`src/rtl/datapath_fetch_router.sv`:
```
// datapath_fetch_router
// Registered, handshaked router between the fetch/decode front end and the
// two on-chip synchronous RAMs (P-RAM and V-RAM). Accepts one mode-tagged
// read request at a time and issues it to the RAM the mode selects. It then
// waits RAM_LATENCY cycles and captures the returned word into the
// instruction, peek or load holding register. The word stays there, flagged
// valid, until the consumer acknowledges it with resp_ready.
//
// Ports:
//   clk, rst_n                          clock, async active-low reset
//   req_valid/req_ready/req_mode/req_addr  request handshake (IDLE only)
//   p_ram_en/p_ram_addr, p_ram_data     P-RAM read port
//   v_ram_en/v_ram_addr, v_ram_data     V-RAM read port
//   instruction/peek/load (+ _valid)    holding registers and valid flags
//   resp_ready                          consumer acknowledge (HOLD only)
//   mode_err                            one-cycle pulse for an illegal mode
module datapath_fetch_router #(
    parameter int WORD_SIZE        = 16,
    parameter int ADDR_SIZE        = 8,
    parameter int MODE_SELECT_SIZE = 3,
    parameter int RAM_LATENCY      = 1
) (
    input  logic                        clk,
    input  logic                        rst_n,
    input  logic                        req_valid,
    output logic                        req_ready,
    input  logic [MODE_SELECT_SIZE-1:0] req_mode,
    input  logic [ADDR_SIZE-1:0]        req_addr,
    output logic                        p_ram_en,
    output logic [ADDR_SIZE-1:0]        p_ram_addr,
    output logic                        v_ram_en,
    output logic [ADDR_SIZE-1:0]        v_ram_addr,
    input  logic [WORD_SIZE-1:0]        p_ram_data,
    input  logic [WORD_SIZE-1:0]        v_ram_data,
    output logic [WORD_SIZE-1:0]        instruction,
    output logic                        instruction_valid,
    output logic [WORD_SIZE-1:0]        peek,
    output logic                        peek_valid,
    output logic [WORD_SIZE-1:0]        load,
    output logic                        load_valid,
    input  logic                        resp_ready,
    output logic                        mode_err
);

    localparam int CNT_W = $clog2(RAM_LATENCY + 1);
    // Counter value in the final WAIT cycle; data is captured on the edge ending it.
    localparam logic [CNT_W-1:0] CNT_LAST = CNT_W'(RAM_LATENCY - 1);

    localparam logic [MODE_SELECT_SIZE-1:0] MODE_P_INSTR = MODE_SELECT_SIZE'(0);
    localparam logic [MODE_SELECT_SIZE-1:0] MODE_P_PEEK  = MODE_SELECT_SIZE'(1);
    localparam logic [MODE_SELECT_SIZE-1:0] MODE_P_LOAD  = MODE_SELECT_SIZE'(2);
    localparam logic [MODE_SELECT_SIZE-1:0] MODE_V_LOAD  = MODE_SELECT_SIZE'(3);

    typedef enum logic [1:0] {
        ST_IDLE  = 2'd0,
        ST_ISSUE = 2'd1,
        ST_WAIT  = 2'd2,
        ST_HOLD  = 2'd3
    } state_t;

    typedef enum logic [1:0] {
        DST_INSTR = 2'd0,
        DST_PEEK  = 2'd1,
        DST_LOAD  = 2'd2
    } dest_t;

    state_t                 state_q, state_d;
    dest_t                  dest_q, dest_d;
    logic                   sel_v_q, sel_v_d;
    logic [CNT_W-1:0]       cnt_q, cnt_d;
    logic                   req_ready_q, req_ready_d;
    logic                   p_en_q, p_en_d;
    logic                   v_en_q, v_en_d;
    logic [ADDR_SIZE-1:0]   p_addr_q, p_addr_d;
    logic [ADDR_SIZE-1:0]   v_addr_q, v_addr_d;
    logic [WORD_SIZE-1:0]   instr_q, instr_d;
    logic [WORD_SIZE-1:0]   peek_q, peek_d;
    logic [WORD_SIZE-1:0]   load_q, load_d;
    logic                   instr_vld_q, instr_vld_d;
    logic                   peek_vld_q, peek_vld_d;
    logic                   load_vld_q, load_vld_d;
    logic                   mode_err_q, mode_err_d;
    logic [WORD_SIZE-1:0]   rdata_s;

    // Next-state, request decode, RAM issue and capture logic.
    always_comb begin
        state_d     = state_q;
        dest_d      = dest_q;
        sel_v_d     = sel_v_q;
        cnt_d       = cnt_q;
        p_en_d      = 1'b0;
        v_en_d      = 1'b0;
        p_addr_d    = p_addr_q;
        v_addr_d    = v_addr_q;
        instr_d     = instr_q;
        peek_d      = peek_q;
        load_d      = load_q;
        instr_vld_d = instr_vld_q;
        peek_vld_d  = peek_vld_q;
        load_vld_d  = load_vld_q;
        mode_err_d  = 1'b0;
        rdata_s     = sel_v_q ? v_ram_data : p_ram_data;

        case (state_q)
            ST_IDLE: begin
                if (req_valid) begin
                    state_d = ST_ISSUE;
                    sel_v_d = 1'b0;
                    case (req_mode)
                        MODE_P_INSTR: dest_d = DST_INSTR;
                        MODE_P_PEEK:  dest_d = DST_PEEK;
                        MODE_P_LOAD:  dest_d = DST_LOAD;
                        MODE_V_LOAD: begin
                            dest_d  = DST_LOAD;
                            sel_v_d = 1'b1;
                        end
                        default: begin
                            // Illegal modes fall back to an instruction fetch.
                            dest_d     = DST_INSTR;
                            mode_err_d = 1'b1;
                        end
                    endcase
                    // Enable and address are registered here so they appear
                    // during the ISSUE cycle; the unselected RAM keeps its address.
                    if (sel_v_d) begin
                        v_en_d   = 1'b1;
                        v_addr_d = req_addr;
                    end else begin
                        p_en_d   = 1'b1;
                        p_addr_d = req_addr;
                    end
                end else begin
                    state_d = ST_IDLE;
                end
            end
            ST_ISSUE: begin
                state_d = ST_WAIT;
                cnt_d   = CNT_W'(0);
            end
            ST_WAIT: begin
                if (cnt_q == CNT_LAST) begin
                    state_d = ST_HOLD;
                    case (dest_q)
                        DST_INSTR: begin
                            instr_d     = rdata_s;
                            instr_vld_d = 1'b1;
                        end
                        DST_PEEK: begin
                            peek_d     = rdata_s;
                            peek_vld_d = 1'b1;
                        end
                        DST_LOAD: begin
                            load_d     = rdata_s;
                            load_vld_d = 1'b1;
                        end
                        default: begin
                            state_d = ST_IDLE;
                        end
                    endcase
                end else begin
                    cnt_d = cnt_q + CNT_W'(1);
                end
            end
            ST_HOLD: begin
                if (resp_ready) begin
                    state_d     = ST_IDLE;
                    instr_vld_d = 1'b0;
                    peek_vld_d  = 1'b0;
                    load_vld_d  = 1'b0;
                end else begin
                    state_d = ST_HOLD;
                end
            end
            default: begin
                state_d = ST_IDLE;
            end
        endcase

        req_ready_d = (state_d == ST_IDLE);
    end

    // State and output registers; reset aborts any request in flight.
    always_ff @(posedge clk or negedge rst_n) begin
        if (!rst_n) begin
            state_q     <= ST_IDLE;
            dest_q      <= DST_INSTR;
            sel_v_q     <= 1'b0;
            cnt_q       <= CNT_W'(0);
            req_ready_q <= 1'b1;
            p_en_q      <= 1'b0;
            v_en_q      <= 1'b0;
            p_addr_q    <= ADDR_SIZE'(0);
            v_addr_q    <= ADDR_SIZE'(0);
            instr_q     <= WORD_SIZE'(0);
            peek_q      <= WORD_SIZE'(0);
            load_q      <= WORD_SIZE'(0);
            instr_vld_q <= 1'b0;
            peek_vld_q  <= 1'b0;
            load_vld_q  <= 1'b0;
            mode_err_q  <= 1'b0;
        end else begin
            state_q     <= state_d;
            dest_q      <= dest_d;
            sel_v_q     <= sel_v_d;
            cnt_q       <= cnt_d;
            req_ready_q <= req_ready_d;
            p_en_q      <= p_en_d;
            v_en_q      <= v_en_d;
            p_addr_q    <= p_addr_d;
            v_addr_q    <= v_addr_d;
            instr_q     <= instr_d;
            peek_q      <= peek_d;
            load_q      <= load_d;
            instr_vld_q <= instr_vld_d;
            peek_vld_q  <= peek_vld_d;
            load_vld_q  <= load_vld_d;
            mode_err_q  <= mode_err_d;
        end
    end

    assign req_ready         = req_ready_q;
    assign p_ram_en          = p_en_q;
    assign p_ram_addr        = p_addr_q;
    assign v_ram_en          = v_en_q;
    assign v_ram_addr        = v_addr_q;
    assign instruction       = instr_q;
    assign instruction_valid = instr_vld_q;
    assign peek              = peek_q;
    assign peek_valid        = peek_vld_q;
    assign load              = load_q;
    assign load_valid        = load_vld_q;
    assign mode_err          = mode_err_q;

endmodule

```
`config.mk`:
```
export PLATFORM = ihp-sg13g2
export DESIGN_NAME = datapath_fetch_router
export DESIGN_NICKNAME = d
export VERILOG_FILES = /design/src/rtl/datapath_fetch_router.sv
export SDC_FILE = /design/constraint.sdc
export NUM_CORES = 1
export LEC_CHECK = 0
export BUFFER_PORTS_ARGS = -buffer_cell sg13g2_buf_2
export CAP_MARGIN = 25
export CORE_UTILIZATION = 50
export CTS_CLUSTER_DIAMETER = 200
export DETAILED_ROUTE_END_ITERATION = 10
export PLACE_DENSITY = 0.81
export SLEW_MARGIN = 15
export SYNTH_ARGS = -nofsm -noshare
export SYNTH_HDL_FRONTEND = slang
export SYNTH_SLANG_ARGS = --single-unit
```
`constraint.sdc`:
```
create_clock -name clk -period 3.8 [get_ports clk]
set_clock_uncertainty 0.2 [all_clocks]
set_input_delay 0.38 -clock clk [delete_from_list [all_inputs] [get_ports clk]]
set_output_delay 0.38 -clock clk [all_outputs]
set_load 0.02 [all_outputs]
```
# Word level (Yosys, flattened, before mapping)
# Index checks and enable logic that the tools add are counted.
dict set report word_totals {
  ff_bits 77
  out_inout_bits 71
  input_bits 47
  word_cells 81
}
dict set report classes {
  eq_ne 13
  add_sub_neg 1
  n_reduce_logical 18
  n_mux 31
  bitwise_logic 2
}
# cell count
set ops {}
lappend ops {{$mux W1} 21}
lappend ops {{$mux W16} 1}
lappend ops {{$reduce_and A3 Y1} 5}
lappend ops {{$reduce_and A4 Y1} 3}
lappend ops {{$pmux W1 S2} 4}
lappend ops {{$pmux W2 S4} 1}
lappend ops {{$eq A2 B2 Y1 const B} 3}
lappend ops {{$eq A3 B2 Y1 const B} 2}
lappend ops {{$logic_not A2 Y1} 3}
lappend ops {{$mux W2} 3}
lappend ops {{$ne A2 B2 Y1 const B} 3}
lappend ops {{$eq A2 B1 Y1 const B} 2}
lappend ops {{$ne A2 B1 Y1 const B} 2}
lappend ops {{$pmux W2 S2} 1}
lappend ops {{$reduce_bool A2 Y1} 2}
lappend ops {{$reduce_or A4 Y1} 1}
lappend ops {{$eq A3 B1 Y1 const B} 1}
lappend ops {{$logic_not A3 Y1} 1}
lappend ops {{$reduce_or A3 Y1} 1}
lappend ops {{$not A1 Y1} 2}
lappend ops {{$reduce_and A2 Y1} 1}
lappend ops {{$reduce_or A2 Y1} 1}
lappend ops {{$add A1 B1 Y1 const B} 1}

# Depth between registers and ports, before layout
# Gate-level depths: netlist of the first run.
dict set report logic_depth {
  word_depth 7
  depth_mapped 4
  depth_no_buf 3
}

# Worst setup path before layout of the first run
# OpenSTA, ideal clock, no wires.
dict set report synth_timing {
  kind {in2reg}
  startpoint {in req_mode[2]}
  endpoint {reg v_addr_q[0], in the netlist v_ram_addr[0]}
  required_time_ps 3478
  n_path_buf 1
  slack_ps 2500
  stages 4
  setup_time_ps 122
  arrival_time_ps 978
  path_cell_list {nand3b_1 nor4_1 buf_1 mux2_1}
}
dict set report synth_via {
  elab_chain_cells 5
}
# element line
set synth_lines {}
lappend synth_lines {{from (decl)} 27} ;# input logic [MODE_SELECT_SIZE-1:0] req_mode,
lappend synth_lines {{$eq A3 B2 Y1} 109} ;# case (req_mode)
lappend synth_lines {{$mux W1} 109}
lappend synth_lines {{$mux W1} 106} ;# if (req_valid) begin
lappend synth_lines {{$mux W1} 104} ;# case (state_q)
lappend synth_lines {{$reduce_and A3 Y1 (no source line)} -}
lappend synth_lines {{to (signal assigned)} 210} ;# v_addr_q <= v_addr_d;
lappend synth_lines {{to (decl)} 75} ;# logic [ADDR_SIZE-1:0] v_addr_q, v_addr_d;
# No other way between the ends. The select of a mux whose other input is x is not followed.
# A chain may end at the register's enable or synchronous reset.

# Final worst setup path of the first run
dict set report layout_timing {
  startpoint {reg state_q[0]}
  endpoint {reg instr_q[3], in the netlist instruction[3]}
}
dict set report layout_via {
  elab_chain_cells 2
}
# element line
set layout_lines {}
lappend layout_lines {{from (decl)} 67} ;# state_t state_q, state_d;
lappend layout_lines {{from (signal assigned)} 202} ;# state_q <= state_d;
lappend layout_lines {{$eq A2 B2 Y1} 104}
lappend layout_lines {{$reduce_and A3 Y1 (no source line)} -}
lappend layout_lines {{to (signal assigned)} 211} ;# instr_q <= instr_d;
lappend layout_lines {{to (decl)} 76} ;# logic [WORD_SIZE-1:0] instr_q, instr_d;
# No other way between the ends.

==> report_table.html, run 1 <==
<table>
<tr><th>Metric</th><th>Value</th></tr>
<tr><th colspan="2">CTS</th></tr>
<tr><td>Cts bufs inserted</td><td>17</td></tr>
<tr><td>TritonCTS clock tree</td><td>done</td></tr>
<tr><td>Maximum clock path buffer count</td><td>2</td></tr>
<tr><td>Worst skew pair latency</td><td>approximately 330 ps</td></tr>
<tr><td>Cells resized by post-CTS repair</td><td>0</td></tr>
<tr><td>Total clock sinks</td><td>76</td></tr>
<tr><td>Number of levels in the clock H-tree</td><td>4</td></tr>
<tr><td>Number of hold buffers added after cts</td><td>0</td></tr>
<tr><td># Post-CTS Setup Buffers</td><td>0</td></tr>
<tr><td>Clock-pin slew on the worst setup and hold paths</td><td>about 30 ps</td></tr>
<tr><td>Clk root buf</td><td>sg13g2_buf_4</td></tr>
<tr><th colspan="2">Finish</th></tr>
<tr><td>Non-Filler Cell Area, Final</td><td>a little over 7000 µm²</td></tr>
<tr><td>Layout area overhead</td><td>26.85%</td></tr>
<tr><td>Number of nets in the layout</td><td>395</td></tr>
<tr><td>Share of cells above drive strength 1</td><td>0.4543</td></tr>
<tr><td>Antenna diode count</td><td>0</td></tr>
<tr><td>Number of inserted filler cells in the final layout</td><td>~500</td></tr>
<tr><td>Final cell count without fillers</td><td>350</td></tr>
<tr><td>Share of the core filled with cells</td><td>0.6650</td></tr>
<tr><th colspan="2">Yosys</th></tr>
<tr><td>Most numerous cell in the Yosys netlist</td><td>sg13g2_dfrbpq_1</td></tr>
<tr><td>Mapped Cells</td><td>198</td></tr>
<tr><td>Ys flop type</td><td>sg13g2_dfrbpq_1</td></tr>
<tr><td>Simple-Gate Fraction of Synth Area</td><td>0.03549</td></tr>
<tr><td>Cell area after technology mapping</td><td>approximately 5700 µm²</td></tr>
<tr><td>Avg Synthesized Cell Area</td><td>28.66 µm²</td></tr>
<tr><td>Most frequent cells after synthesis</td><td>sg13g2_dfrbpq_1 (76), sg13g2_mux2_1 (61), sg13g2_mux2_2 (21)</td></tr>
<tr><td>Post-synthesis compound-gate area fraction</td><td>0.01471</td></tr>
<tr><td>Warnings, synthesis</td><td>1</td></tr>
<tr><td>Largest area contributor in the netlist</td><td>sg13g2_dfrbpq_1</td></tr>
<tr><td>Dominant combinational cell family by area after synthesis</td><td>multiplexers</td></tr>
<tr><td>Post-Synthesis Net Count</td><td>245</td></tr>
<tr><td>Top area cells in the synthesized netlist</td><td>sg13g2_dfrbpq_1 (66%), sg13g2_mux2_1 (20%), sg13g2_mux2_2 (7.4%), sg13g2_buf_8 (1.2%), sg13g2_nor3_2 (0.86%)</td></tr>
<tr><td>Mux cell area share after synthesis</td><td>0.2689</td></tr>
<tr><td>Part of the Yosys area used for sequential elements</td><td>0.6560</td></tr>
<tr><td>Top cell type's share of synthesized area</td><td>0.6560</td></tr>
<tr><td>Xor and xnor area share after synthesis</td><td>0</td></tr>
<tr><td>Post-synthesis sequential element count</td><td>76</td></tr>
<tr><td>Count of distinct cell types in the synthesized netlist</td><td>21</td></tr>
<tr><th colspan="2">Global routing</th></tr>
<tr><td>Number of global-route vias before repair</td><td>2235</td></tr>
<tr><td>GRT Metal2 Usage</td><td>0.1964</td></tr>
<tr><td>Wire length of the first global-routing pass</td><td>16260 µm</td></tr>
<tr><td>GRT Metal4 Usage</td><td>0</td></tr>
<tr><td>Congestion Overflow GR</td><td>0</td></tr>
<tr><td>Total global routing track utilization</td><td>0.07569</td></tr>
<tr><td>Number of antenna violations at the first check in global routing</td><td>0</td></tr>
<tr><td>Metal3 track demand over resource in global routing</td><td>0.1156</td></tr>
<tr><td>Maximum number of pins on one net before global-route repair</td><td>17</td></tr>
<tr><td>Busiest layer in global routing</td><td>Metal2</td></tr>
<tr><th colspan="2">Placed design</th></tr>
<tr><td>Sum of net half-perimeters after detailed placement</td><td>8593 µm</td></tr>
<tr><td>Placed cells</td><td>about 330</td></tr>
<tr><td>Cell Area, Placed</td><td>about 6800 µm²</td></tr>
<tr><td>Number of port buffers</td><td>~120</td></tr>
<tr><td>Post-Place Worst Slack</td><td>2202 ps</td></tr>
<tr><td>GPL Wtd Cong</td><td>0.5485</td></tr>
<tr><th colspan="2">Timing</th></tr>
<tr><td>Setup TNS Final</td><td>0 ps</td></tr>
<tr><td>Pins over their fanout limit</td><td>1</td></tr>
<tr><td>Min cycle time layout</td><td>1577 ps</td></tr>
<tr><td>Final hold viol count</td><td>0</td></tr>
<tr><td>Smallest setup slack after layout</td><td>2223 ps</td></tr>
<tr><td>Maximum achievable frequency</td><td>between 600 and 700 MHz</td></tr>
<tr><td>Max-slew violation total from the final report</td><td>0</td></tr>
<tr><td>Final-report setup violation count</td><td>0</td></tr>
<tr><td>Share of the clock period used by the worst path after layout</td><td>0.4150</td></tr>
<tr><td>Slew of the pin with the lowest slew margin</td><td>279.3 ps</td></tr>
<tr><td>Worst slew margin</td><td>0.8886</td></tr>
<tr><td>Unrepaired setup endpoints after global routing</td><td>false</td></tr>
<tr><th colspan="2">Min path</th></tr>
<tr><td>Hold Path Cell Cnt</td><td>2</td></tr>
<tr><td>Tightest Hold Check Type</td><td>in -&gt; reg</td></tr>
<tr><th colspan="2">Drt</th></tr>
<tr><td>Number of DRC markers after the initial detailed-route iteration</td><td>118</td></tr>
<tr><td>Post-Route WL</td><td>10770 µm</td></tr>
<tr><td>Routed length on Metal4</td><td>50 µm</td></tr>
<tr><td>Drt via density</td><td>between 5 and 6</td></tr>
<tr><td>Detail Route Antenna Nets</td><td>0</td></tr>
<tr><td>Drt wl/cell</td><td>30.76 µm</td></tr>
<tr><td>TritonRoute pass-1 iters</td><td>4</td></tr>
<tr><td>DRC viols</td><td>0</td></tr>
<tr><td>Vias after detailed routing</td><td>between 1500 and 2000</td></tr>
<tr><td>Length of routed Metal3 wiring</td><td>~4700 µm</td></tr>
<tr><td>WL Metal2</td><td>6030 µm</td></tr>
<tr><th colspan="2">Die</th></tr>
<tr><td>Core Footprint</td><td>10830 µm²</td></tr>
<tr><td>Total number of placement rows</td><td>27</td></tr>
<tr><td>N_taps</td><td>0</td></tr>
<tr><td>DIE WIDTH</td><td>about 140 µm</td></tr>
<tr><td>Die outline height</td><td>141.5 µm</td></tr>
<tr><td>Initial core utilization</td><td>0.5242</td></tr>
<tr><td>Die area</td><td>20030 µm²</td></tr>
<tr><td>Number of top-level pins</td><td>118</td></tr>
<tr><th colspan="2">Setup path</th></tr>
<tr><td>Kind of end point of the critical path</td><td>flop</td></tr>
<tr><td>Worst endpoint required time</td><td>~3800 ps</td></tr>
<tr><td>Setup Crit Path Kind</td><td>reg -&gt; reg</td></tr>
<tr><td>Crit start category</td><td>flop</td></tr>
<tr><td>Critical path fanouts, max</td><td>8</td></tr>
<tr><td>Logic depth of the worst register-to-register path</td><td>5</td></tr>
<tr><td>Worst EP arrival</td><td>1590 ps</td></tr>
<tr><th colspan="2">Run status</th></tr>
<tr><td>Result of the run</td><td>complete, but fails checks</td></tr>
<tr><td>Failing checks</td><td>fanout limit</td></tr>
<tr><th colspan="2">Power and ir drop</th></tr>
<tr><td>Power per unit of standard cell area</td><td>452.8 nW/µm²</td></tr>
<tr><td>Leakage</td><td>283.0 nW</td></tr>
<tr><td>Largest voltage drop on the vdd net</td><td>3.630 mV</td></tr>
<tr><th colspan="2">Run</th></tr>
<tr><td>Number of max-capacitance violations reported</td><td>0</td></tr>
</table>
[where the power goes]
group	internal [mW]	switching, mW
Clock	0.320	0.199
Combinational	0.533	0.472
Sequential	1.59	0.141
Total	2.45	0.812
[stage by stage]
| stage | hold slack [ps] | power (mW) |
|---|---|---|
| after global routing | 3.530 | 3.411 |
| after CTS | 7.904 | 3.291 |
| after floorplan | 127.7 | 2.380 |
| final | 17.79 | 3.260 |
| after detailed placement | 105.0 | 2.769 |
| after global placement | 99.30 | 2.743 |
[routing by layer]
metal | vias to the layer above | share of wire
Metal5 | - | 0
Metal4 | 0 | 0.0046
Metal3 | 8 | 0.44
Metal2 | 898 | 0.56
Metal1 | 1066 | -
[layout by cell type, fill, tap and decap left out]
cell,count
sg13g2_nand2_1,2
sg13g2_buf_1,21
sg13g2_buf_2,117
sg13g2_and2_1,2
sg13g2_nand2b_2,1
sg13g2_nor2b_1,2
sg13g2_dfrbpq_1,76
sg13g2_and3_1,2
sg13g2_nand3_1,1
sg13g2_buf_8,16
sg13g2_nor3_1,1
sg13g2_mux2_2,21
sg13g2_buf_4,1
sg13g2_inv_1,11
sg13g2_a21oi_1,3
sg13g2_nor3_2,3
sg13g2_mux2_1,61
sg13g2_o21ai_1,2
sg13g2_a21o_1,3
sg13g2_nand3b_1,2
sg13g2_nor4_1,1
sg13g2_nor2_1,1
[layout make-up]
type,count,area (µm²),area share
flip-flops and latches,76,3723,0.5171
multi-input cells,108,1811,0.2515
repair buffers,138,1214,0.1686
clock buffers,17,391.9,0.05444
inverters,7,38.10,0.005292
clock inverters,4,21.77,0.003024
[worst max-delay path, cell delays in order (launching register included)]
cell and delay, ps:
sg13g2_dfrbpq_1 230, sg13g2_nand2b_2 160, sg13g2_nor3_2 130, sg13g2_buf_1 240, sg13g2_buf_1 260, sg13g2_mux2_2 230
[flip-flops by register name, summed over array words and instances (netlist names)]
name	cells
p_ram_en	1
state_q	2
dest_q	2
peek_valid	1
instruction	16
req_ready	1
load_valid	1
v_ram_addr	8
v_ram_en	1
load	16
mode_err	1
p_ram_addr	8
sel_v_q	1
peek	16
instruction_valid	1
[logic make-up after synthesis]
kind of cell	after synthesis
multiplexers	82
AO/OA/AOI/OAI	8
AND/OR/NAND/NOR	18
buffers and inverters	14
flip-flops	76
[worst paths after layout]
kind                                       end         from  slack, ps
worst min-delay path                  mode_err  req_mode[2]         20
worst min register to register      load_valid   load_valid        110
max in group asynchronous              load[3]        rst_n       2610
worst max register to register  instruction[3]   state_q[0]       2220
min in group asynchronous        v_ram_addr[1]        rst_n         40
worst max-delay path            instruction[3]   state_q[0]       2220
No activity file was read; power rests on OpenSTA's default activity.
==> run 2: changes to the inputs <==
- ABC_AREA: not set -> 1
- CORE_UTILIZATION: 50 -> 46
- PLACE_DENSITY: 0.81 -> 0.77
- clock period: 3.8 -> 1.4 ns (I/O delays scaled with it)
==> report_table.html, run 2 <==
<table>
<tr><th>Metric</th><th>Value</th></tr>
<tr><th colspan="2">Run status</th></tr>
<tr><td>Result of the run</td><td>complete, but fails checks</td></tr>
<tr><td>Failing checks</td><td>fanout limit</td></tr>
<tr><th colspan="2">CTS</th></tr>
<tr><td>Cts bufs inserted</td><td>17</td></tr>
<tr><td>Worst skew pair latency</td><td>~330 ps</td></tr>
<tr><td>Total clock sinks</td><td>76</td></tr>
<tr><td>Number of levels in the clock H-tree</td><td>4</td></tr>
<tr><td>Clock-pin slew on the worst setup and hold paths</td><td>30 ps</td></tr>
<tr><td>TritonCTS clock tree</td><td>done</td></tr>
<tr><td>Maximum clock path buffer count</td><td>2</td></tr>
<tr><td>Clk root buf</td><td>sg13g2_buf_4</td></tr>
<tr><th colspan="2">Timing</th></tr>
<tr><td>Share of the clock period used by the worst path after layout</td><td>0.9509</td></tr>
<tr><td>Setup TNS Final</td><td>0 ps</td></tr>
<tr><td>Slew of the pin with the lowest slew margin</td><td>298.6 ps</td></tr>
<tr><td>Final-report setup violation count</td><td>0</td></tr>
<tr><td>Min cycle time layout</td><td>1331 ps</td></tr>
<tr><td>Max-slew violation total from the final report</td><td>0</td></tr>
<tr><td>Unrepaired setup endpoints after global routing</td><td>false</td></tr>
<tr><td>Maximum achievable frequency</td><td>751.2 MHz</td></tr>
<tr><td>Worst slew margin</td><td>0.8809</td></tr>
<tr><td>Pins over their fanout limit</td><td>1</td></tr>
<tr><td>Final hold viol count</td><td>0</td></tr>
<tr><th colspan="2">Placed design</th></tr>
<tr><td>Number of port buffers</td><td>117</td></tr>
<tr><td>Sum of net half-perimeters after detailed placement</td><td>approximately 11000 µm</td></tr>
<tr><td>GPL Wtd Cong</td><td>0.5223</td></tr>
<tr><td>Placed cells</td><td>520</td></tr>
<tr><th colspan="2">Drt</th></tr>
<tr><td>Number of DRC markers after the initial detailed-route iteration</td><td>170</td></tr>
<tr><td>Drt wl/cell</td><td>24.44 µm</td></tr>
<tr><td>Detail Route Antenna Nets</td><td>0</td></tr>
<tr><td>DRC viols</td><td>0</td></tr>
<tr><td>Vias after detailed routing</td><td>about 3200</td></tr>
<tr><td>Drt via density</td><td>between 5 and 6</td></tr>
<tr><td>Post-Route WL</td><td>between 10000 and 15000 µm</td></tr>
<tr><td>TritonRoute pass-1 iters</td><td>4</td></tr>
<tr><th colspan="2">Power and ir drop</th></tr>
<tr><td>Portion of total power attributed to sequential cells</td><td>0.524</td></tr>
<tr><td>Power per unit of standard cell area</td><td>1055 nW/µm²</td></tr>
<tr><td>Part of the total power dissipated in the clock network</td><td>0.158</td></tr>
<tr><td>Leakage</td><td>348.0 nW</td></tr>
<tr><td>Cell internal pwr</td><td>6.365 mW</td></tr>
<tr><td>Sw Share</td><td>0.2960</td></tr>
<tr><td>Combinational Power Share</td><td>0.318</td></tr>
<tr><td>Net switching component of the power</td><td>roughly 2.7 mW</td></tr>
<tr><td>Largest voltage drop on the vdd net</td><td>20.79 mV</td></tr>
<tr><th colspan="2">Setup path</th></tr>
<tr><td>Crit-path slowest cell</td><td>sg13g2_dlygate4sd3_1</td></tr>
<tr><td>Critical path fanouts, max</td><td>4</td></tr>
<tr><td>Delay of the slowest cell on the worst path</td><td>400 ps</td></tr>
<tr><td>CP cell instances</td><td>dlygate4sd3_1 -&gt; buf_2 -&gt; inv_4 -&gt; nand2_1 -&gt; nor2_2 -&gt; nand3_1 -&gt; dlygate4sd3_1 -&gt; nand2_1</td></tr>
<tr><td>Kind of end point of the critical path</td><td>flop</td></tr>
<tr><td>Setup Crit Path Kind</td><td>in -&gt; reg</td></tr>
<tr><td>Worst endpoint required time</td><td>1420 ps</td></tr>
<tr><td>Top Family by Delay on Critical Path</td><td>buffers and inverters</td></tr>
<tr><td>Worst Path Buf+Inv</td><td>4</td></tr>
<tr><td>Worst EP arrival</td><td>1350 ps</td></tr>
<tr><td>Crit start category</td><td>primary input</td></tr>
<tr><th colspan="2">Global routing</th></tr>
<tr><td>Congestion Overflow GR</td><td>0</td></tr>
<tr><td>Total global routing track utilization</td><td>0.08950</td></tr>
<tr><td>Number of global-route vias before repair</td><td>roughly 3400</td></tr>
<tr><td>GRT Metal2 Usage</td><td>0.2305</td></tr>
<tr><td>Number of antenna violations at the first check in global routing</td><td>0</td></tr>
<tr><td>Busiest layer in global routing</td><td>Metal2</td></tr>
<tr><td>Metal3 track demand over resource in global routing</td><td>0.1333</td></tr>
<tr><td>Wire length of the first global-routing pass</td><td>between 20000 and 25000 µm</td></tr>
<tr><td>Maximum number of pins on one net before global-route repair</td><td>17</td></tr>
<tr><td>GRT Metal4 Usage</td><td>0.005911</td></tr>
<tr><th colspan="2">Finish</th></tr>
<tr><td>Number of nets in the layout</td><td>639</td></tr>
<tr><td>Leading cell types in the layout, fill and taps excluded</td><td>sg13g2_nand2_1 (198), sg13g2_buf_2 (123), sg13g2_dfrbpq_1 (76)</td></tr>
<tr><td>Commonest non-fill, non-tap cell in the layout</td><td>sg13g2_nand2_1</td></tr>
<tr><td>Share of cells above drive strength 1</td><td>0.2643</td></tr>
<tr><td>Antenna diode count</td><td>0</td></tr>
<tr><td>Layout area overhead</td><td>39.62%</td></tr>
<tr><td>Final cell count without fillers</td><td>594</td></tr>
<tr><th colspan="2">Yosys</th></tr>
<tr><td>Post-Synthesis Net Count</td><td>428</td></tr>
<tr><td>Warnings, synthesis</td><td>1</td></tr>
<tr><td>Most numerous cell in the Yosys netlist</td><td>sg13g2_nand2_1</td></tr>
<tr><td>Most frequent cells after synthesis</td><td>sg13g2_nand2_1 (198), sg13g2_dfrbpq_1 (76), sg13g2_inv_1 (28)</td></tr>
<tr><td>Avg Synthesized Cell Area</td><td>16.11 µm²</td></tr>
<tr><td>Top cell type's share of synthesized area</td><td>0.6067</td></tr>
<tr><td>Post-synthesis sequential element count</td><td>76</td></tr>
<tr><td>Part of the Yosys area used for sequential elements</td><td>0.6067</td></tr>
<tr><td>Top area cells in the synthesized netlist</td><td>sg13g2_dfrbpq_1 (61%), sg13g2_nand2_1 (23%), sg13g2_nand3_1 (3.3%), sg13g2_o21ai_1 (3.3%), sg13g2_inv_1 (2.5%)</td></tr>
<tr><td>Count of distinct cell types in the synthesized netlist</td><td>18</td></tr>
<tr><td>Largest area contributor in the netlist</td><td>sg13g2_dfrbpq_1</td></tr>
<tr><td>Cell area after technology mapping</td><td>approximately 6100 µm²</td></tr>
<tr><td>Ys flop type</td><td>sg13g2_dfrbpq_1</td></tr>
<tr><td>Mapped Cells</td><td>roughly 380</td></tr>
<tr><th colspan="2">Die</th></tr>
<tr><td>Die area</td><td>22650 µm²</td></tr>
<tr><td>Core Footprint</td><td>13060 µm²</td></tr>
<tr><td>N_taps</td><td>0</td></tr>
<tr><td>Total number of placement rows</td><td>30</td></tr>
<tr><td>Initial core utilization</td><td>0.4697</td></tr>
<tr><td>DIE WIDTH</td><td>150.5 µm</td></tr>
<tr><td>Number of top-level pins</td><td>approximately 120</td></tr>
<tr><td>Die outline height</td><td>150.5 µm</td></tr>
<tr><th colspan="2">Run</th></tr>
<tr><td>Number of max-capacitance violations reported</td><td>0</td></tr>
<tr><th colspan="2">Min path</th></tr>
<tr><td>Tightest Hold Check Type</td><td>reg -&gt; reg</td></tr>
</table>
-- run 2: cell count changes in the layout (fill, tap and decap cells not counted), moves of 5 or more --
cell                  change
sg13g2_buf_1             +12
sg13g2_buf_2              +6
sg13g2_dlygate4sd3_1     +49
sg13g2_inv_1             +21
sg13g2_mux2_1            -61
sg13g2_mux2_2            -21
sg13g2_nand2_1          +196
sg13g2_nand2_2            +5
sg13g2_nand3_1           +21
sg13g2_o21ai_1           +20
-- run 2: through the flow --
step	total power, mW	util	area [µm²]	setup slack (ps)	hold WS (ps)
finish	9.042	0.6558	8568	68.74	86.89
global route	9.546	0.6558	8568	7.393	110.8
global placement	7.451	0.5596	7310	187.0	78.08
floorplan	6.335	-	6136	374.9	19.78
detailed placement	7.527	0.5607	7325	119.3	79.78
CTS	9.077	0.6536	8539	27.08	89.90
-- run 2: final timing paths --
check	startpoint	endpoint	slack, ps	cells after the start
setup / recovery	req_mode[2]	v_ram_addr[2]	70	8
hold / removal	v_ram_addr[1]	v_ram_addr[1]	90	2
setup reg to reg	sel_v_q	instruction[8]	120	5
hold reg to reg	v_ram_addr[1]	v_ram_addr[1]	90	2
max in group asynchronous	rst_n	instruction[1]	100	6
min in group asynchronous	rst_n	p_ram_en	200	2
-- run 2: cell type report --
type,count,area [µm²]
timing repair buffer,208,2226
sequential,76,3723
fill,643,4496
multi-input combinational,258,2023
inverter,31,181.4
clock inverter,4,21.77
clock buffer,17,391.9
-- run 2: per-layer routing --
metal | up-vias | wire, µm
Metal5 | - | 0
Metal4 | 0 | 700
Metal3 | 87 | 6219
Metal2 | 1448 | 7597
Metal1 | 1666 | -
-- run 2: cell families (layout without fill, tap and decap cells) --
group | Yosys count | after routing | synth area share
DFF | 76 | 76 | 0.6067
and+or+nand+nor | 236 | 236 | 0.2972
AOI/OAI and AO/OA | 22 | 22 | 0.03253
buffers and inverters | 47 | 260 | 0.06357
-- run 2: what timing repair did --
item,in CTS,in global routing
setup endpoints to repair,0,2
endpoints found under the hold margin,82,0
setup buffers,0,4
hold buffers,49,0
gates resized for setup,0,0
-- run 2: power groups by stage --
stage / registers [mW] / logic, mW / clock network (mW)
after detailed placement: 4.77 / 2.76 / 0
after floorplan: 5.19 / 1.14 / 0
after global placement: 4.75 / 2.70 / 0
after global routing: 4.83 / 3.18 / 1.54
final: 4.74 / 2.88 / 1.43
after CTS: 4.74 / 2.89 / 1.45
-- run 2: worst min-delay path, cell delays in order, from the launching register on --
cell and delay [ps]:
sg13g2_dfrbpq_1 180, sg13g2_nand2_1 40, sg13g2_nand2_1 40
==> run 3: changes to the inputs <==
- ABC_AREA: 1 -> 0
- CELL_PAD_IN_SITES_DETAIL_PLACEMENT: not set -> 1
- CELL_PAD_IN_SITES_GLOBAL_PLACEMENT: not set -> 1
- CORE_UTILIZATION: 46 -> 38
- PLACE_DENSITY: 0.77 -> not set
- PLACE_DENSITY_LB_ADDON: not set -> 0.1
==> report_table.html, run 3 (same netlist as run 1, synthesis figures left out) <==
<table>
<tr><th>Metric</th><th>Value</th></tr>
<tr><th colspan="2">Global routing</th></tr>
<tr><td>Wire length of the first global-routing pass</td><td>19350 µm</td></tr>
<tr><td>Number of antenna violations at the first check in global routing</td><td>0</td></tr>
<tr><td>Congestion Overflow GR</td><td>0</td></tr>
<tr><td>Number of global-route vias before repair</td><td>2627</td></tr>
<tr><td>Maximum number of pins on one net before global-route repair</td><td>17</td></tr>
<tr><td>Total global routing track utilization</td><td>0.07195</td></tr>
<tr><th colspan="2">Finish</th></tr>
<tr><td>Antenna diode count</td><td>0</td></tr>
<tr><td>Share of cells above drive strength 1</td><td>0.4373</td></tr>
<tr><td>Layout area overhead</td><td>43.25%</td></tr>
<tr><td>Leading cell types in the layout, fill and taps excluded</td><td>sg13g2_buf_2 (128), sg13g2_dfrbpq_1 (75), sg13g2_mux2_1 (61)</td></tr>
<tr><td>Non-Filler Cell Area, Final</td><td>8130 µm²</td></tr>
<tr><td>Number of nets in the layout</td><td>452</td></tr>
<tr><td>Commonest non-fill, non-tap cell in the layout</td><td>sg13g2_buf_2</td></tr>
<tr><th colspan="2">Die</th></tr>
<tr><td>Initial core utilization</td><td>0.3973</td></tr>
<tr><td>N_taps</td><td>0</td></tr>
<tr><td>Number of top-level pins</td><td>around 120</td></tr>
<tr><td>DIE WIDTH</td><td>157.2 µm</td></tr>
<tr><td>Die area</td><td>around 25000 µm²</td></tr>
<tr><td>Core Footprint</td><td>14290 µm²</td></tr>
<tr><td>Die outline height</td><td>157.2 µm</td></tr>
<tr><td>Total number of placement rows</td><td>31</td></tr>
<tr><th colspan="2">Timing</th></tr>
<tr><td>Slew of the pin with the lowest slew margin</td><td>244.9 ps</td></tr>
<tr><td>Share of the clock period used by the worst path after layout</td><td>0.9255</td></tr>
<tr><td>Final-report setup violation count</td><td>0</td></tr>
<tr><td>Unrepaired setup endpoints after global routing</td><td>false</td></tr>
<tr><td>Max-slew violation total from the final report</td><td>0</td></tr>
<tr><td>Setup TNS Final</td><td>0 ps</td></tr>
<tr><td>Pins over their fanout limit</td><td>1</td></tr>
<tr><td>Worst slew margin</td><td>0.9023</td></tr>
<tr><td>Final hold viol count</td><td>0</td></tr>
<tr><td>Min cycle time layout</td><td>approximately 1300 ps</td></tr>
<tr><td>Maximum achievable frequency</td><td>771.8 MHz</td></tr>
<tr><th colspan="2">Setup path</th></tr>
<tr><td>Worst Path Buf+Inv</td><td>1</td></tr>
<tr><td>Worst endpoint required time</td><td>1420 ps</td></tr>
<tr><td>Crit-path slowest cell</td><td>sg13g2_dfrbpq_1</td></tr>
<tr><td>CP cell instances</td><td>nand2b_2 -&gt; nor3_2 -&gt; buf_1 -&gt; mux2_2</td></tr>
<tr><td>Kind of end point of the critical path</td><td>flop</td></tr>
<tr><td>Setup Crit Path Kind</td><td>reg -&gt; reg</td></tr>
<tr><td>Worst EP arrival</td><td>1310 ps</td></tr>
<tr><td>Crit start category</td><td>flop</td></tr>
<tr><td>Critical path fanouts, max</td><td>8</td></tr>
<tr><td>Delay of the slowest cell on the worst path</td><td>280 ps</td></tr>
<tr><td>Top Family by Delay on Critical Path</td><td>flip-flops</td></tr>
<tr><th colspan="2">Power and ir drop</th></tr>
<tr><td>Net switching component of the power</td><td>roughly 2.3 mW</td></tr>
<tr><td>Power per unit of standard cell area</td><td>1124 nW/µm²</td></tr>
<tr><td>Cell internal pwr</td><td>about 6.8 mW</td></tr>
<tr><td>Part of the total power dissipated in the clock network</td><td>0.157</td></tr>
<tr><td>Largest voltage drop on the vdd net</td><td>between 20 and 25 mV</td></tr>
<tr><td>Portion of total power attributed to sequential cells</td><td>0.516</td></tr>
<tr><td>Combinational Power Share</td><td>0.327</td></tr>
<tr><td>Leakage</td><td>425.8 nW</td></tr>
<tr><td>Sw Share</td><td>0.2512</td></tr>
<tr><th colspan="2">CTS</th></tr>
<tr><td>Total clock sinks</td><td>76</td></tr>
<tr><td>Clk root buf</td><td>sg13g2_buf_4</td></tr>
<tr><td>TritonCTS clock tree</td><td>done</td></tr>
<tr><td>Clock-pin slew on the worst setup and hold paths</td><td>30 ps</td></tr>
<tr><td>Maximum clock path buffer count</td><td>2</td></tr>
<tr><td>Number of levels in the clock H-tree</td><td>4</td></tr>
<tr><td>Cts bufs inserted</td><td>17</td></tr>
<tr><td>Worst skew pair latency</td><td>330 ps</td></tr>
<tr><th colspan="2">Drt</th></tr>
<tr><td>Post-Route WL</td><td>between 10000 and 15000 µm</td></tr>
<tr><td>Vias after detailed routing</td><td>2230</td></tr>
<tr><td>Detail Route Antenna Nets</td><td>0</td></tr>
<tr><td>Number of DRC markers after the initial detailed-route iteration</td><td>87</td></tr>
<tr><td>TritonRoute pass-1 iters</td><td>4</td></tr>
<tr><td>DRC viols</td><td>0</td></tr>
<tr><td>Drt wl/cell</td><td>31.55 µm</td></tr>
<tr><td>Drt via density</td><td>5.479</td></tr>
<tr><th colspan="2">Placed design</th></tr>
<tr><td>Number of port buffers</td><td>117</td></tr>
<tr><td>GPL Wtd Cong</td><td>approximately 0.51</td></tr>
<tr><td>Sum of net half-perimeters after detailed placement</td><td>9457 µm</td></tr>
<tr><td>Cell Area, Placed</td><td>a little under 7000 µm²</td></tr>
<tr><th colspan="2">Min path</th></tr>
<tr><td>Tightest Hold Check Type</td><td>reg -&gt; reg</td></tr>
<tr><th colspan="2">Run status</th></tr>
<tr><td>Failing checks</td><td>fanout limit</td></tr>
<tr><td>Result of the run</td><td>complete, but fails checks</td></tr>
<tr><th colspan="2">Run</th></tr>
<tr><td>Number of max-capacitance violations reported</td><td>0</td></tr>
</table>
==> run 3: worst paths after layout <==
| kind | cells after the start | slack [ps] | startpoint | to |
|---|---|---|---|---|
| worst max register to register | 4 | 100 | state_q[1] | peek[3] |
| worst max-delay path | 4 | 100 | state_q[1] | peek[3] |
| min in group asynchronous | 2 | 160 | rst_n | v_ram_addr[6] |
| max in group asynchronous | 4 | 360 | rst_n | instruction[7] |
| worst min-delay path | 1 | 110 | peek_valid | peek_valid |
| worst min register to register | 1 | 110 | peek_valid | peek_valid |
==> run 3: final cells by class <==
type | count | area [µm²]
multi-input cells | 108 | 1825
inverters | 7 | 38.10
clock inverters | 4 | 21.77
flip-flops and latches | 76 | 3725
fillers | 835 | 6156
clock buffers | 17 | 391.9
repair buffers | 195 | 2128
==> run 3: layer usage <==
layer   track usage  wire [µm]  vias up
Metal5            0          0        -
Metal4            0         35        0
Metal3       0.1068       5208        8
Metal2       0.1903       7597     1040
Metal1            -          -     1182
==> run 3: power groups by stage <==
stage	Sequential, mW	Clock (mW)	Combinational, mW
floorplan	5.15	0	1.31
global placement	4.74	0	2.90
detailed placement	4.74	0	2.93
CTS	4.72	1.46	3.04
global route	4.82	1.56	3.21
finish	4.71	1.43	2.99
==> run 3: metrics by stage <==
step / util / cells / worst slack, ps / total power [mW] / hold WS [ps]
after floorplan: - / 198 / 148.3 / 6.461 / 26.54
after global routing: 0.5691 / 407 / 10.29 / 9.584 / 130.0
final: 0.5691 / 407 / 104.3 / 9.138 / 112.0
after CTS: 0.5679 / 407 / 36.04 / 9.223 / 114.9
after detailed placement: 0.4853 / 339 / 106.2 / 7.671 / 105.6
after global placement: 0.4853 / 339 / 133.1 / 7.636 / 103.8
==> run 3: timing repair <==
| item | 4_1_cts | 5_1_grt |
|---|---|---|
| setup buffers | 0 | 0 |
| hold buffers | 47 | 0 |
| hold endpoints to repair | 88 | 0 |
| endpoints found under the setup margin | 0 | 10 |
| gates resized for setup | 0 | 3 |
